<file path="src/rtl/sys_ctrl_pkg.sv">
`default_nettype none
// ============================================================================
// Module      : sys_ctrl_pkg
// Description : Shared definitions for the system-control command path.
//               Holds the command FSM state encoding, the frame opcodes
//               and the default read-data timeout.
// Revision    : 1.0 - initial release
// ============================================================================
package sys_ctrl_pkg;

    // Command front-end FSM states
    typedef enum logic [2:0] {
        IDLE      = 3'd0,
        WR_ADDR   = 3'd1,
        WR_DATA_S = 3'd2,
        RD_ADDR   = 3'd3,
        RD_WAIT   = 3'd4,
        TX_SEND   = 3'd5
    } state_t;

    // Frame opcodes
    localparam logic [7:0] c_WR_CMD = 8'hAA;  // opcode, address, data
    localparam logic [7:0] c_RD_CMD = 8'hBB;  // opcode, address

    // Cycles to wait for register-file read data before flagging an error
    localparam int c_RD_TIMEOUT = 4;

endpackage
`default_nettype wire

</file>
<file path="src/rtl/rf_cmd_ctrl.sv">
`default_nettype none
// ============================================================================
// Module      : rf_cmd_ctrl
// Description : Command front-end between the RX deserializer, the register
//               file and the TX serializer. Decodes framed write (AA,addr,
//               data) and read (BB,addr) commands, issues single-cycle
//               register-file strobes, and forwards read data to the
//               transmitter with a valid/busy handshake.
// Revision    : 1.0 - initial release
// ----------------------------------------------------------------------------
// Ports
//   CLK              in   clock, all logic on rising edge
//   RST              in   synchronous active-high reset
//   RX_P_DATA        in   received byte
//   RX_D_VLD         in   one-cycle pulse per received byte
//   RF_RD_DATA       in   register-file read data
//   RF_RD_DATA_VALID in   register-file read-data valid
//   TX_BUSY          in   transmitter busy
//   WR_EN            out  register-file write strobe
//   RD_EN            out  register-file read strobe
//   ADDRESS          out  register-file address (held between commands)
//   WR_DATA          out  register-file write data (held between commands)
//   TX_P_DATA        out  byte to transmit
//   TX_D_VLD         out  one-cycle transmit request
//   CMD_ERR          out  one-cycle error pulse
// ============================================================================
module rf_cmd_ctrl
    import sys_ctrl_pkg::*;
#(
    parameter int                    DATA_WIDTH    = 8,
    parameter int                    ADDRESS_WIDTH = 4,
    parameter logic [DATA_WIDTH-1:0] WR_CMD        = c_WR_CMD,
    parameter logic [DATA_WIDTH-1:0] RD_CMD        = c_RD_CMD,
    parameter int                    RD_TIMEOUT    = c_RD_TIMEOUT
) (
    input  logic                     CLK,
    input  logic                     RST,
    input  logic [DATA_WIDTH-1:0]    RX_P_DATA,
    input  logic                     RX_D_VLD,
    input  logic [DATA_WIDTH-1:0]    RF_RD_DATA,
    input  logic                     RF_RD_DATA_VALID,
    input  logic                     TX_BUSY,
    output logic                     WR_EN,
    output logic                     RD_EN,
    output logic [ADDRESS_WIDTH-1:0] ADDRESS,
    output logic [DATA_WIDTH-1:0]    WR_DATA,
    output logic [DATA_WIDTH-1:0]    TX_P_DATA,
    output logic                     TX_D_VLD,
    output logic                     CMD_ERR
);

    localparam int c_CNT_W = (RD_TIMEOUT < 1) ? 1 : $clog2(RD_TIMEOUT + 1);
    localparam logic [c_CNT_W-1:0] c_CNT_MAX = c_CNT_W'(RD_TIMEOUT);

    state_t                   r_state,     w_state_nxt;
    logic [c_CNT_W-1:0]       r_cnt,       w_cnt_nxt;
    logic [DATA_WIDTH-1:0]    r_tx_buf,    w_tx_buf_nxt;
    logic                     r_wr_en,     w_wr_en;
    logic                     r_rd_en,     w_rd_en;
    logic [ADDRESS_WIDTH-1:0] r_address,   w_address;
    logic [DATA_WIDTH-1:0]    r_wr_data,   w_wr_data;
    logic [DATA_WIDTH-1:0]    r_tx_p_data, w_tx_p_data;
    logic                     r_tx_d_vld,  w_tx_d_vld;
    logic                     r_cmd_err,   w_cmd_err;

    // ------------------------------------------------------------------------
    // Next-state and next-output logic
    // ------------------------------------------------------------------------
    always_comb begin
        w_state_nxt  = r_state;
        w_cnt_nxt    = r_cnt;
        w_tx_buf_nxt = r_tx_buf;
        w_wr_en      = 1'b0;
        w_rd_en      = 1'b0;
        w_address    = r_address;
        w_wr_data    = r_wr_data;
        w_tx_p_data  = r_tx_p_data;
        w_tx_d_vld   = 1'b0;
        w_cmd_err    = 1'b0;

        case (r_state)
            IDLE: begin
                if (RX_D_VLD) begin
                    if (RX_P_DATA == WR_CMD) begin
                        w_state_nxt = WR_ADDR;
                    end else if (RX_P_DATA == RD_CMD) begin
                        w_state_nxt = RD_ADDR;
                    end else begin
                        w_cmd_err = 1'b1;
                    end
                end
            end

            WR_ADDR: begin
                if (RX_D_VLD) begin
                    // Upper address bits of the byte are ignored
                    w_address   = RX_P_DATA[ADDRESS_WIDTH-1:0];
                    w_state_nxt = WR_DATA_S;
                end
            end

            WR_DATA_S: begin
                if (RX_D_VLD) begin
                    w_wr_data   = RX_P_DATA;
                    w_wr_en     = 1'b1;
                    w_state_nxt = IDLE;
                end
            end

            RD_ADDR: begin
                if (RX_D_VLD) begin
                    w_address   = RX_P_DATA[ADDRESS_WIDTH-1:0];
                    w_rd_en     = 1'b1;
                    w_cnt_nxt   = '0;
                    w_state_nxt = RD_WAIT;
                end
            end

            RD_WAIT: begin
                // Bytes arriving while a read is outstanding are dropped
                w_cmd_err = RX_D_VLD;
                if (RF_RD_DATA_VALID) begin
                    w_tx_buf_nxt = RF_RD_DATA;
                    // Transmitter already free: hand the byte over directly so
                    // TX_D_VLD lands one cycle after the read data.
                    if (!TX_BUSY) begin
                        w_tx_p_data = RF_RD_DATA;
                        w_tx_d_vld  = 1'b1;
                        w_state_nxt = IDLE;
                    end else begin
                        w_state_nxt = TX_SEND;
                    end
                end else if (r_cnt == c_CNT_MAX) begin
                    w_cmd_err   = 1'b1;
                    w_state_nxt = IDLE;
                end else begin
                    // Only counts below the limit, so it can never wrap
                    w_cnt_nxt = r_cnt + c_CNT_W'(1);
                end
            end

            TX_SEND: begin
                w_cmd_err = RX_D_VLD;
                if (!TX_BUSY) begin
                    w_tx_p_data = r_tx_buf;
                    w_tx_d_vld  = 1'b1;
                    w_state_nxt = IDLE;
                end
            end

            default: begin
                w_state_nxt = IDLE;
            end
        endcase
    end

    // ------------------------------------------------------------------------
    // State and output registers
    // ------------------------------------------------------------------------
    always_ff @(posedge CLK) begin
        if (RST) begin
            r_state     <= IDLE;
            r_cnt       <= '0;
            r_tx_buf    <= '0;
            r_wr_en     <= 1'b0;
            r_rd_en     <= 1'b0;
            r_address   <= '0;
            r_wr_data   <= '0;
            r_tx_p_data <= '0;
            r_tx_d_vld  <= 1'b0;
            r_cmd_err   <= 1'b0;
        end else begin
            r_state     <= w_state_nxt;
            r_cnt       <= w_cnt_nxt;
            r_tx_buf    <= w_tx_buf_nxt;
            r_wr_en     <= w_wr_en;
            r_rd_en     <= w_rd_en;
            r_address   <= w_address;
            r_wr_data   <= w_wr_data;
            r_tx_p_data <= w_tx_p_data;
            r_tx_d_vld  <= w_tx_d_vld;
            r_cmd_err   <= w_cmd_err;
        end
    end

    assign WR_EN     = r_wr_en;
    assign RD_EN     = r_rd_en;
    assign ADDRESS   = r_address;
    assign WR_DATA   = r_wr_data;
    assign TX_P_DATA = r_tx_p_data;
    assign TX_D_VLD  = r_tx_d_vld;
    assign CMD_ERR   = r_cmd_err;

endmodule
`default_nettype wire
</file>
<file path="config.mk">
export PLATFORM = ihp-sg13g2
export DESIGN_NAME = rf_cmd_ctrl
export DESIGN_NICKNAME = d
export VERILOG_FILES = /design/src/rtl/sys_ctrl_pkg.sv /design/src/rtl/rf_cmd_ctrl.sv
export SDC_FILE = /design/constraint.sdc
export NUM_CORES = 1
export LEC_CHECK = 0
export ABC_AREA = 1
export BUFFER_PORTS_ARGS = -buffer_cell sg13g2_buf_1
export CAP_MARGIN = 0
export CORE_MARGIN = 20
export CORE_UTILIZATION = 30
export DETAILED_ROUTE_END_ITERATION = 8
export HOLD_SLACK_MARGIN = 0.08
export PLACE_DENSITY_LB_ADDON = 0.25
export SLEW_MARGIN = 40
export SYNTH_ARGS = -nofsm -noshare
export SYNTH_HDL_FRONTEND = slang
export SYNTH_SLANG_ARGS = --single-unit
</file>
<file path="constraint.sdc">
create_clock -name CLK -period 1.2 [get_ports CLK]
set_input_delay 0.18 -clock CLK [delete_from_list [all_inputs] [get_ports CLK]]
set_output_delay 0.18 -clock CLK [all_outputs]
set_load 0.03 [all_outputs]
</file>
* Yosys cells after proc, flatten, opt, wreduce, memory -nomap -nowiden
Index checks and enable logic that the tools add are counted.
Word-level totals: register bits after elaboration 38, bits of input ports 21, output and inout port bits 24
Operators by class: $add $sub $neg 1, equality and inequality tests 19, multiplexer cells 28, bitwise gates (word level) 2, reductions and logical operators 12
Operators with widths (count):
- $mux W3 | 12
- $mux W8 | 3
- $ne A2 B2 Y1 const B | 9
- $pmux W3 S6 | 1
- $eq A8 B8 Y1 const B | 2
- $pmux W8 S2 | 1
- $eq A3 B3 Y1 const B | 3
- $mux W1 | 8
- $reduce_and A4 Y1 | 2
- $reduce_and A7 Y1 | 1
- $eq A3 B2 Y1 const B | 2
- $ne A3 B3 Y1 const B | 2
- $pmux W3 S2 | 1
- $reduce_and A2 Y1 | 3
- $reduce_or A2 Y1 | 3
- $reduce_bool A2 Y1 | 2
- $add A3 B1 Y3 const B | 1
- $eq A3 B1 Y1 const B | 1
- $logic_not A3 Y1 | 1
- $pmux W1 S3 | 1
- $not A1 Y1 | 2
- $pmux W1 S2 | 1

* Longest topological paths before layout
Gate-level depths: netlist of the first run.
word-level depth 5, gate-level depth with buffers 9

* Worst setup path before layout of the first run
No wires, ideal clock.
kind reg2reg, from reg r_state[1], to reg r_tx_p_data[7] (netlist: TX_P_DATA[7]), data arrival time 0.848 ns, data required time 1.076 ns, path slack 0.228 ns, stages on the path, launching flop included 7, path through dfrbpq_1 nor3_2 nand2_2 a21oi_2 buf_8 o21ai_1 a21oi_1
On the way: longest elaborated chain between the ends 3, elaborated cells on any way between the ends 8
Ends and longest elaborated chain:
- start, declared | line rf_cmd_ctrl.sv:55 | state_t r_state, w_state_nxt;
- start signal, assigned | line rf_cmd_ctrl.sv:173 | r_state <= w_state_nxt;
- $eq A3 B3 Y1 | line rf_cmd_ctrl.sv:81 | case (r_state)
- $ne A2 B2 Y1 (no source line) or $reduce_bool A2 Y1 (tied branches)
- $reduce_and A4 Y1 (no source line)
- end signal, assigned | line rf_cmd_ctrl.sv:180 | r_tx_p_data <= w_tx_p_data;
- end, declared | line rf_cmd_ctrl.sv:62 | logic [DATA_WIDTH-1:0] r_tx_p_data, w_tx_p_data;
Parallel ways exist; a longest one is shown, timed or not. A chain may end at the register's enable or synchronous reset.

* Final worst setup path of the first run
from reg r_state[2], to reg r_tx_buf[4]
On the way: longest elaborated chain between the ends 2
Ends and longest elaborated chain:
- $eq A3 B3 Y1 | line rf_cmd_ctrl.sv:81
- $reduce_and A2 Y1 (no source line)
- end signal, assigned | line rf_cmd_ctrl.sv:175 | r_tx_buf <= w_tx_buf_nxt;
- end, declared | line rf_cmd_ctrl.sv:57 | logic [DATA_WIDTH-1:0] r_tx_buf, w_tx_buf_nxt;
Every way passes these cells.

==> key figures, run 1 <==
Placement
  – Total of buffers placed on input and output ports: 44
  – Placement Cell Area: just over 4000 um^2
  – Final HPWL from detailed placement: between 5000 and 6000 um
  – Gpl congestion: 0.499

STA
  – Final-layout worst hold slack: between 100 and 150 ps
  – # setup viols final: 0
  – Post-route clock skew: about 3.0 ps
  – Final Hold Fails: 0
  – Slew at the pin with the worst max-slew slack: 166 ps
  – Crit path time final: 1080 ps
  – Worst slew slack as a fraction of its limit: 0.934
  – Pins over their fanout limit: 0
  – Max-slew violation total from the final report: 0
  – Setup TNS after final layout: 0 ps
  – Top achievable clock speed: 922 MHz
  – Setup repair after global routing missed its margin: false
  – Final Cycle Share: 0.903

Global routing
  – Initial antenna violation count: 0
  – First-pass GRT wire length: approximately 9900 um
  – GRT Residual Overflow: 0
  – Overall track demand over capacity in global routing: 0.0426
  – Via count of the first global-routing pass: between 1500 and 2000
  – Pin count of the biggest net entering global routing: 9

Synth
  – Ranking of synthesized cells by area: dfrbpq_1, a21oi_1, o21ai_1
  – Synthesized cell area: 3380 um^2
  – Synthesized flop and latch total: 38
  – Compound-Gate Fraction of Synth Area: 0.198
  – Post-Syn Area per Cell: approximately 15 um^2
  – Predominant post-synthesis flop cell: dfrbpq_1
  – Unique masters post-synth: 22
  – Leading cell types by count after synthesis: a21oi_1, dfrbpq_1, inv_1
  – Yosys top cell area share: 0.551
  – Cell type with the largest total area after synthesis: dfrbpq_1
  – Simple-gate share of the synthesized area: 0.165
  – Main combinational cell family by area after synthesis: compound AO/OA/AOI/OAI gates
  – Mapped Cells: between 200 and 250
  – Yosys warns: 1
  – Parity-gate share of the synthesized area counting xor and xnor cells: 0
  – Multiplexer share of the synthesized area: 0
  – Sequential cell area fraction in the yosys report: 0.551
  – Most frequent cell after synthesis: a21oi_1

Pwr
  – Sequential power share: 0.619
  – Power after layout: between 3 and 4 mW
  – Switch Pwr: 0.796 mW
  – IR Drop Worst-Case VDD: around 6.4 mV
  – Relative contribution of the clock network to total power: 0.174
  – Internal power summed over all cells: around 2.5 mW
  – Leakage power summed over all cells: 418 nW
  – Net Sw Frac: 0.245
  – Relative contribution of combinational cells to total power: 0.207
  – Pwr per Cell Area: a little under 800 nW/um^2

Setup path
  – Most repeated library cell on the critical path: buf_1
  – Buffers plus inverters on the worst setup path: 4
  – Slowest-stage cell, CP: dfrbpq_1
  – Crit path required time: 1300 ps
  – Type of the worst setup path: flop to flop
  – Critical Path Source Type: flop
  – Arrival time of the worst setup path: ~1200 ps
  – Crit path largest cell delay: approximately 230 ps
  – CP Depth: 7
  – CP top delay family: buffers and inverters
  – Max FO, Critical Path: 8
  – Ordered cell list for the critical path: inv_4 > nor3_2 > nand2_2 > buf_1 > buf_1 > buf_1 > a21oi_1
  – Worst r2r path cells: 7
  – Sort of element at the end of the critical path: flop

Flow run
  – Max Cap Viol: 0

Floorplan
  – Initial core utilization: 0.313
  – Area of the die: roughly 21000 um^2
  – Die span in y: around 150 um
  – Row count: 27
  – Placeable core region: approximately 11000 um^2
  – Die W: approximately 150 um
  – Io pins: 45
  – Well tap count: 0

CTS
  – Number of levels in the clock H-tree: 3
  – Clock Latency Late Sink: between 200 and 250 ps
  – Root Buffer Master: buf_4
  – Resize count post-CTS: 0
  – Clock transition at the registers of the reported paths: about 40 ps
  – CTS tree: done
  – Number of sinks handled by clock tree synthesis: 38
  – Total of hold buffers inserted after clock tree synthesis: 0
  – Number of buffers inserted during clock tree synthesis: 9
  – Number of buffers on the longest clock path: 2
  – Setup repair bufs after CTS: 0

Hold path
  – Depth of the worst hold-timing path: 3
  – Worst min-delay path category: input pin to flop

Route
  – Total Routed Length: between 6000 and 7000 um
  – Number of DRC markers after the initial detailed-route iteration: 57
  – Detailed Routing Iterations Pass 1: 4
  – Detailed-route wire length per cell: about 19 um
  – DRT antenna net count: 0
  – Routed via count divided by cell count: 4.76
  – Via count: 1576
  – Residual DRC count: 0
  – Sum of routed wire segments on Metal2: 3360 um
  – Routed wire length on Metal4: around 44 um
  – Metal3 WL: 2770 um

Cells and area
  – Final layout net count: 352
  – Final design area excluding fillers: about 4200 um^2
  – Area overhead of the layout relative to synthesis: 23.7%
  – Count of inserted antenna diode cells: 0
  – Layout cell share with drive strength beyond 1: 0.0483

Status
  – Run status: finished clean
==> power by group through the flow <==
| stage | sequential [mW] | clock (mW) | combinational (mW) |
|---|---|---|---|
| final | 2.01 | 0.567 | 0.672 |
| after global routing | 2.02 | 0.645 | 0.759 |
| after CTS | 2.01 | 0.596 | 0.679 |
| after detailed placement | 2.03 | 0 | 0.675 |
| after global placement | 2.03 | 0 | 0.683 |
| after floorplan | 2.12 | 0 | 0.384 |
==> cells by family after synthesis <==
| group | count (synthesis) |
|---|---|
| AOI/OAI and AO/OA | 73 |
| and+or+nand+nor | 71 |
| buffers and inverters | 43 |
| DFF | 38 |
| other | 1 |
==> worst reg2reg max path: stages, from the launching register on <==
cell and delay [ps]:
dfrbpq_1 230, inv_4 50, nor3_2 150, nand2_2 90, buf_1 130, buf_1 150
buf_1 100, a21oi_1 70
==> metal layers <==
| layer | part of all wire | GRT usage | up-vias |
|---|---|---|---|
| Metal1 | - | - | 934 |
| Metal2 | 0.54 | 0.103 | 630 |
| Metal3 | 0.45 | 0.0715 | 12 |
| Metal4 | 0.0071 | 0 | 0 |
| Metal5 | 0 | 0 | - |
==> final timing paths <==
| kind | to | from | slack [ps] |
|---|---|---|---|
| max | r_tx_buf[4] | r_state[2] | 120 |
| min | ADDRESS[1] | RX_P_DATA[1] | 140 |
| max reg2reg | r_tx_buf[4] | r_state[2] | 120 |
| min reg2reg | WR_DATA[5] | WR_DATA[5] | 280 |
==> state kept, by name, summed over array words and instances (netlist names) <==
signal / flops
TX_P_DATA: 8
WR_DATA: 8
r_tx_buf: 8
ADDRESS: 4
r_cnt: 3
r_state: 3
CMD_ERR: 1
RD_EN: 1
TX_D_VLD: 1
WR_EN: 1
==> cell usage in the layout, fill, tap and decap left out, types with 2 or more instances in the layout <==
| cell | n |
|---|---|
| nand2_1 | 27 |
| tiehi | 38 |
| nand2_2 | 2 |
| a21oi_1 | 41 |
| nor2_1 | 28 |
| buf_4 | 9 |
| buf_1 | 65 |
| dfrbpq_1 | 38 |
| nor3_1 | 3 |
| nand3_1 | 6 |
| inv_1 | 35 |
| o21ai_1 | 30 |
==> cell type report <==
type	count	area [um^2]
clock inverters	2	10.9
multi-input cells	144	1230
inverters	34	191
repair buffers	66	481
clock buffers	9	131
fillers	731	6600
tie cells	38	276
flip-flops and latches	38	1860
==> metrics by stage <==
step | cells | setup WS [ps] | util
6_report | 331 | 116 | 0.388
5_1_grt | 331 | 19.2 | 0.388
4_1_cts | 331 | 108 | 0.388
3_5_place_dp | 320 | 126 | 0.374
3_3_place_gp | 320 | 134 | 0.374
2_1_floorplan | 263 | 228 | -
No activity file was read; power rests on OpenSTA's default activity.
==> run 2: changes to the inputs <==
--- a/config.mk
+++ b/config.mk
@@ -13,6 +13,7 @@
 export DETAILED_ROUTE_END_ITERATION = 8
 export HOLD_SLACK_MARGIN = 0.08
 export PLACE_DENSITY_LB_ADDON = 0.25
+export REMOVE_ABC_BUFFERS = 1
 export SLEW_MARGIN = 40
 export SYNTH_ARGS = -nofsm -noshare
 export SYNTH_HDL_FRONTEND = slang
==> key figures, run 2 (synthesized netlist as in run 1, its figures left out) <==
Status
  – Run status: finished clean

Placement
  – Final HPWL from detailed placement: 5030 um (-1.3%)
  – Placement Cell Area: 4040 um^2 (about the same)
  – Worst setup slack after placement: 92.9 ps (-33.5 ps)
  – Total of buffers placed on input and output ports: 44 (unchanged)
  – Gpl congestion: 0.504 (+0.96%)

Pwr
  – Power after layout: 3.26 mW (+0.25%)
  – IR Drop Worst-Case VDD: 4.69 mV (-26%)
  – Pwr per Cell Area: 779 nW/um^2 (about the same)
  – Leakage power summed over all cells: 421 nW (+0.55%)

Setup path
  – Critical Path Source Type: flop
  – Type of the worst setup path: flop to flop
  – Arrival time of the worst setup path: 1220 ps (+30 ps)
  – Worst r2r path cells: 7 (unchanged)
  – Worst reg2reg setup slack: 90 ps (-30 ps)
  – Max FO, Critical Path: 8 (unchanged)
  – Crit path required time: 1300 ps (about the same)
  – Sort of element at the end of the critical path: flop
  – Endpoint of the worst-slack reg-to-reg timing path: TX_P_DATA[0]
  – Critical register-to-register path startpoint: r_state[2]

STA
  – Worst slew slack as a fraction of its limit: 0.921 (-0.0124)
  – Setup repair after global routing missed its margin: false
  – Top achievable clock speed: 898 MHz (-2.6%)
  – Post-route clock skew: 6.49 ps (+3.54 ps)
  – Final Cycle Share: 0.928 (+0.0242)
  – Final Hold Fails: 0 (unchanged)
  – Setup TNS after final layout: 0 ps (unchanged)
  – Pins over their fanout limit: 0 (unchanged)
  – Setup slack of the critical path after layout: 86.8 ps (-29.1 ps)
  – # setup viols final: 0 (unchanged)
  – Max-slew violation total from the final report: 0 (unchanged)
  – Slew at the pin with the worst max-slew slack: 197 ps (+31.0 ps)
  – Crit path time final: 1110 ps (+29.1 ps)

Hold path
  – HP Start: RST
  – Depth of the worst hold-timing path: 2 (-1)
  – End point of the most critical hold path: r_cnt[0]
  – Worst min-delay path category: input pin to flop

Route
  – Residual DRC count: 0 (unchanged)
  – Total Routed Length: 6220 um (+0.66%)
  – Number of DRC markers after the initial detailed-route iteration: 53 (-7.0%)
  – Detailed Routing Iterations Pass 1: 4 (unchanged)
  – Routed via count divided by cell count: 4.91 (+3.2%)
  – DRT antenna net count: 0 (unchanged)
  – Via count: 1606 (+1.9%)
  – Detailed-route wire length per cell: 19.0 um (+1.9%)

Floorplan
  – Initial core utilization: 0.313 (unchanged)
  – Io pins: 45 (unchanged)
  – Die span in y: 146 um (unchanged)
  – Well tap count: 0 (unchanged)
  – Die W: 146 um (unchanged)
  – Placeable core region: 10800 um^2 (unchanged)
  – Row count: 27 (unchanged)
  – Area of the die: 21300 um^2 (unchanged)

Cells and area
  – Final layout net count: 348 (-1.1%)
  – Commonest non-fill, non-tap cell in the layout: buf_1
  – Layout cell share with drive strength beyond 1: 0.0673 (+0.0189)
  – Count of inserted antenna diode cells: 0 (unchanged)
  – Number of fillers in the final layout: 718 (-1.8%)
  – Final design area excluding fillers: 4180 um^2 (+0.17%)
  – Commonest cells after routing, fill and taps aside: buf_1, a21oi_1, dfrbpq_1, tiehi, inv_1
  – Area overhead of the layout relative to synthesis: 23.9%

Global routing
  – First-pass GRT wire length: 9810 um (-1.0%)
  – Overall track demand over capacity in global routing: 0.0417 (-0.000934)
  – GRT Residual Overflow: 0 (unchanged)
  – Via count of the first global-routing pass: 1707 (+3.8%)
  – Pin count of the biggest net entering global routing: 9 (unchanged)
  – Initial antenna violation count: 0 (unchanged)

CTS
  – CTS tree: done
  – Clock transition at the registers of the reported paths: 40 ps (about the same)
  – Number of levels in the clock H-tree: 3 (unchanged)
  – Root Buffer Master: buf_4
  – Setup repair bufs after CTS: 0 (unchanged)
  – Number of buffers on the longest clock path: 2 (unchanged)
  – Clock Latency Late Sink: 230 ps (about the same)
  – Total of hold buffers inserted after clock tree synthesis: 0 (unchanged)
  – Number of sinks handled by clock tree synthesis: 38 (unchanged)
  – Number of buffers inserted during clock tree synthesis: 9 (unchanged)

Flow run
  – Max Cap Viol: 0 (unchanged)
[run 2: cell count changes in the layout (fill, tap and decap cells not counted)]
cell and change:
buf_1 -10, buf_2 +3, buf_4 +2, buf_8 +1
[run 2: critical path, cell delays in order (launching register included)]
cell and delay, ps:
dfrbpq_1 220, inv_4 50, nor3_2 170, nand2_2 100, a21oi_2 180, buf_1 140, o21ai_1 60, a21oi_1 60
[run 2: stage by stage]
stage                util  hold slack (ps)  cells
detailed placement  0.375              276    316
global route        0.388              128    327
finish              0.388              132    327
floorplan               -              233    254
global placement    0.375              273    316
CTS                 0.388              128    327
[run 2: per-layer routing]
layer / vias to the layer above / wire length [um] / track usage
Metal3: 17 / 3070 / 0.0769
Metal1: 925 / - / -
Metal4: 0 / 51 / 0
Metal5: - / 0 / 0
Metal2: 664 / 3100 / 0.0912
[run 2: how the worst max path moves through the flow]
stage,slack (ps),endpoint,start,depth (start not counted)
2_1_floorplan,30,TX_P_DATA[0],r_state[1],5
3_3_place_gp,100,r_tx_buf[2],r_state[1],6
3_5_place_dp,90,r_state[0],r_state[1],8
4_1_cts,60,r_tx_buf[5],r_state[1],6
5_1_grt,10,TX_P_DATA[6],r_state[2],7
6_report,90,TX_P_DATA[0],r_state[2],7
[run 2: final cells by class]
class                      count  area, um^2  area share
timing repair buffer          62         488       0.117
inverter                      34         191      0.0455
clock inverter                 2        10.9     0.00260
tie                           38         276      0.0659
sequential                    38        1860       0.445
multi-input combinational    144        1230       0.293
clock buffer                   9         131      0.0312
[run 2: timing repair]
item | CTS | global route
resized for setup | 0 | 2
endpoints found under the hold margin | 0 | 0
setup endpoints to repair | 0 | 4
[run 2: report_power, final]
group / total, mW / switching (mW) / internal, mW
clock network: 0.573 / 0.293 / 0.280
registers: 2.02 / 0.0691 / 1.95
logic: 0.663 / 0.440 / 0.222
total: 3.26 / 0.803 / 2.46
==> run 3: changes to the inputs <==
--- a/config.mk
+++ b/config.mk
@@ -5,10 +5,9 @@
 export SDC_FILE = /design/constraint.sdc
 export NUM_CORES = 1
 export LEC_CHECK = 0
-export ABC_AREA = 1
 export BUFFER_PORTS_ARGS = -buffer_cell sg13g2_buf_1
 export CAP_MARGIN = 0
-export CORE_MARGIN = 20
+export CORE_MARGIN = 24
 export CORE_UTILIZATION = 30
 export DETAILED_ROUTE_END_ITERATION = 8
 export HOLD_SLACK_MARGIN = 0.08
==> key figures, run 3 <==
Setup path
  – Crit path largest cell delay: 240 ps (+20 ps)
  – Sort of element at the end of the critical path: flop
  – Critical Path Source Type: flop
  – Crit path required time: 1300 ps (about the same)
  – Max FO, Critical Path: 8 (unchanged)
  – Buffers plus inverters on the worst setup path: 1 (-1)
  – CP top delay family: simple AND/OR/NAND/NOR gates
  – Ordered cell list for the critical path: buf_1 > nand2b_1 > nor3_2 > nand2_1 > a21oi_1
  – Slowest-stage cell, CP: nor3_2
  – Type of the worst setup path: flop to flop
  – Arrival time of the worst setup path: 1160 ps (-60 ps)

STA
  – # setup viols final: 0 (unchanged)
  – Setup TNS after final layout: 0 ps (unchanged)
  – Pins over their fanout limit: 0 (unchanged)
  – Final Hold Fails: 0 (unchanged)
  – Slew at the pin with the worst max-slew slack: 270 ps (+72.7 ps)
  – Final-layout worst hold slack: 126 ps (-6.18 ps)
  – Worst slew slack as a fraction of its limit: 0.892 (-0.0290)
  – Final Cycle Share: 0.876 (-0.0515)
  – Setup repair after global routing missed its margin: false
  – Top achievable clock speed: 951 MHz (+5.9%)
  – Crit path time final: 1050 ps (-61.8 ps)
  – Max-slew violation total from the final report: 0 (unchanged)
  – Setup slack of the critical path after layout: 149 ps (+61.8 ps)
  – Post-route clock skew: 8.88 ps (+2.39 ps)

Route
  – Highest metal layer with signal wires: Metal4
  – Number of DRC markers after the initial detailed-route iteration: 66 (+25%)
  – Routed via count divided by cell count: 5.30 (+7.8%)
  – Detailed Routing Iterations Pass 1: 4 (unchanged)
  – Routed wire length on Metal4: 24 um (-53%)
  – Metal3 WL: 3220 um (+4.7%)
  – Via count: 1642 (+2.2%)
  – Residual DRC count: 0 (unchanged)
  – Detailed-route wire length per cell: 23.1 um (+21%)
  – Sum of routed wire segments on Metal2: 3920 um (+27%)
  – Total Routed Length: 7160 um (+15%)
  – DRT antenna net count: 0 (unchanged)

Pwr
  – Pwr per Cell Area: 543 nW/um^2 (-30%)
  – Leakage power summed over all cells: 475 nW (+13%)
  – Power after layout: 2.40 mW (-26%)
  – IR Drop Worst-Case VDD: 3.53 mV (-25%)

Cells and area
  – Count of inserted antenna diode cells: 0 (unchanged)
  – Final instance count without filler cells: 310 (-5.2%)
  – Area overhead of the layout relative to synthesis: 17.6%
  – Commonest non-fill, non-tap cell in the layout: buf_1
  – Final design area excluding fillers: 4410 um^2 (+5.5%)
  – Commonest cells after routing, fill and taps aside: buf_1, nand2_1, dfrbpq_1, tiehi, a21oi_1
  – Final layout net count: 331 (-4.9%)
  – Final core occ: 0.373 (-0.0153)
  – Layout cell share with drive strength beyond 1: 0.139 (+0.0714)

CTS
  – CTS tree: done
  – Setup repair bufs after CTS: 0 (unchanged)
  – Clock Latency Late Sink: 230 ps (about the same)
  – Number of levels in the clock H-tree: 3 (unchanged)
  – Number of buffers inserted during clock tree synthesis: 9 (unchanged)
  – Resize count post-CTS: 0 (unchanged)
  – Total of hold buffers inserted after clock tree synthesis: 0 (unchanged)
  – Root Buffer Master: buf_4
  – Number of sinks handled by clock tree synthesis: 38 (unchanged)
  – Clock transition at the registers of the reported paths: 40 ps (about the same)
  – Number of buffers on the longest clock path: 2 (unchanged)

Floorplan
  – Die W: 160 um (+9.4%)
  – Io pins: 45 (unchanged)
  – Well tap count: 0 (unchanged)
  – Row count: 28 (+3.7%)
  – Area of the die: 25600 um^2 (+20%)
  – Die span in y: 160 um (+9.4%)
  – Placeable core region: 11800 um^2 (+9.8%)
  – Initial core utilization: 0.317 (+0.00384)

Flow run
  – Max Cap Viol: 0 (unchanged)

Synth
  – Sequential cell area fraction in the yosys report: 0.496 (-0.0554)
  – Synthesized cell area: 3750 um^2 (+11%)
  – Leading cell types by count after synthesis: nand2_1, dfrbpq_1, a21oi_1
  – Predominant post-synthesis flop cell: dfrbpq_1
  – Ranking of synthesized cells by area: dfrbpq_1, nand2_1, nor3_2
  – Post-Syn Area per Cell: 17.9 um^2 (+20%)
  – Mapped Cells: 210 (-7.1%)
  – Synthesized flop and latch total: 38 (unchanged)
  – Yosys warns: 1 (unchanged)
  – Cell type with the largest total area after synthesis: dfrbpq_1
  – Unique masters post-synth: 36 (+64%)
  – Most frequent cell after synthesis: nand2_1
  – Yosys top cell area share: 0.496 (-0.0554)

Global routing
  – First-pass GRT wire length: 11700 um (+20%)
  – GRT Residual Overflow: 0 (unchanged)
  – Initial antenna violation count: 0 (unchanged)
  – Via count of the first global-routing pass: 1827 (+7.0%)
  – Pin count of the biggest net entering global routing: 9 (unchanged)
  – Overall track demand over capacity in global routing: 0.0413 (-0.000376)

Status
  – Run status: finished clean

Placement
  – Placement Cell Area: 4270 um^2 (+5.8%)
  – Total instance count after detailed placement: 299 (-5.4%)
  – Gpl congestion: 0.497 (-1.4%)
  – Worst setup slack after placement: 147 ps (+54.1 ps)
  – Final HPWL from detailed placement: 5730 um (+14%)
  – Total of buffers placed on input and output ports: 44 (unchanged)

Hold path
  – Worst min-delay path category: input pin to flop
## run 3: cell types whose count changed in the layout (fill, tap and decap cells not counted), sizes merged, moves of 3 or more
cell and delta:
nand2 +11, nand3b +5, buf +3, nor2b +4, inv -31, mux2 +8
o21ai -24, a21oi -11, nor3 +16, nor2 -20, nand3 +3, and2 +3
## run 3: final cells by class
type / count / area (um^2)
Multi-Input combinational cell: 155 / 1640
Clock inverter: 2 / 10.9
Timing Repair Buffer: 65 / 477
Fill cell: 776 / 7420
Sequential cell: 38 / 1860
Clock buffer: 9 / 131
Inverter: 3 / 18.1
Tie cell: 38 / 276
## run 3: layer usage
layer   track usage  up-vias
Metal4            0        0
Metal2        0.106      720
Metal5            0        -
Metal3       0.0641        8
Metal1            -      914
## run 3: worst min-delay path: cells and delay by family
kind            cells  cell delay [ps]
simple gates        1               30
buf+inv             1               60
compound gates      1               50
## run 3: final timing paths
kind	from	endpoint	slack, ps	cells after the start
min reg2reg	TX_P_DATA[3]	TX_P_DATA[3]	290	2
max	r_state[2]	WR_DATA[5]	150	5
max reg2reg	r_state[2]	WR_DATA[5]	150	5
min	RF_RD_DATA[6]	r_tx_buf[6]	130	3
## run 3: cells by family after synthesis
| logic type | share of synthesized area |
|---|---|
| AOI/OAI and AO/OA | 0.111 |
| xor gates and xnor gates | 0.0116 |
| buffers and inverters | 0.0652 |
| DFF | 0.496 |
| muxes | 0.0387 |
| other | 0.00193 |
| and+or+nand+nor | 0.275 |
## run 3: where the power goes
group	switching (mW)	internal [mW]	total, mW
Sequential	0.00131	1.71	1.71
Clock	0.298	0.280	0.578
Combinational	0.0709	0.0348	0.106
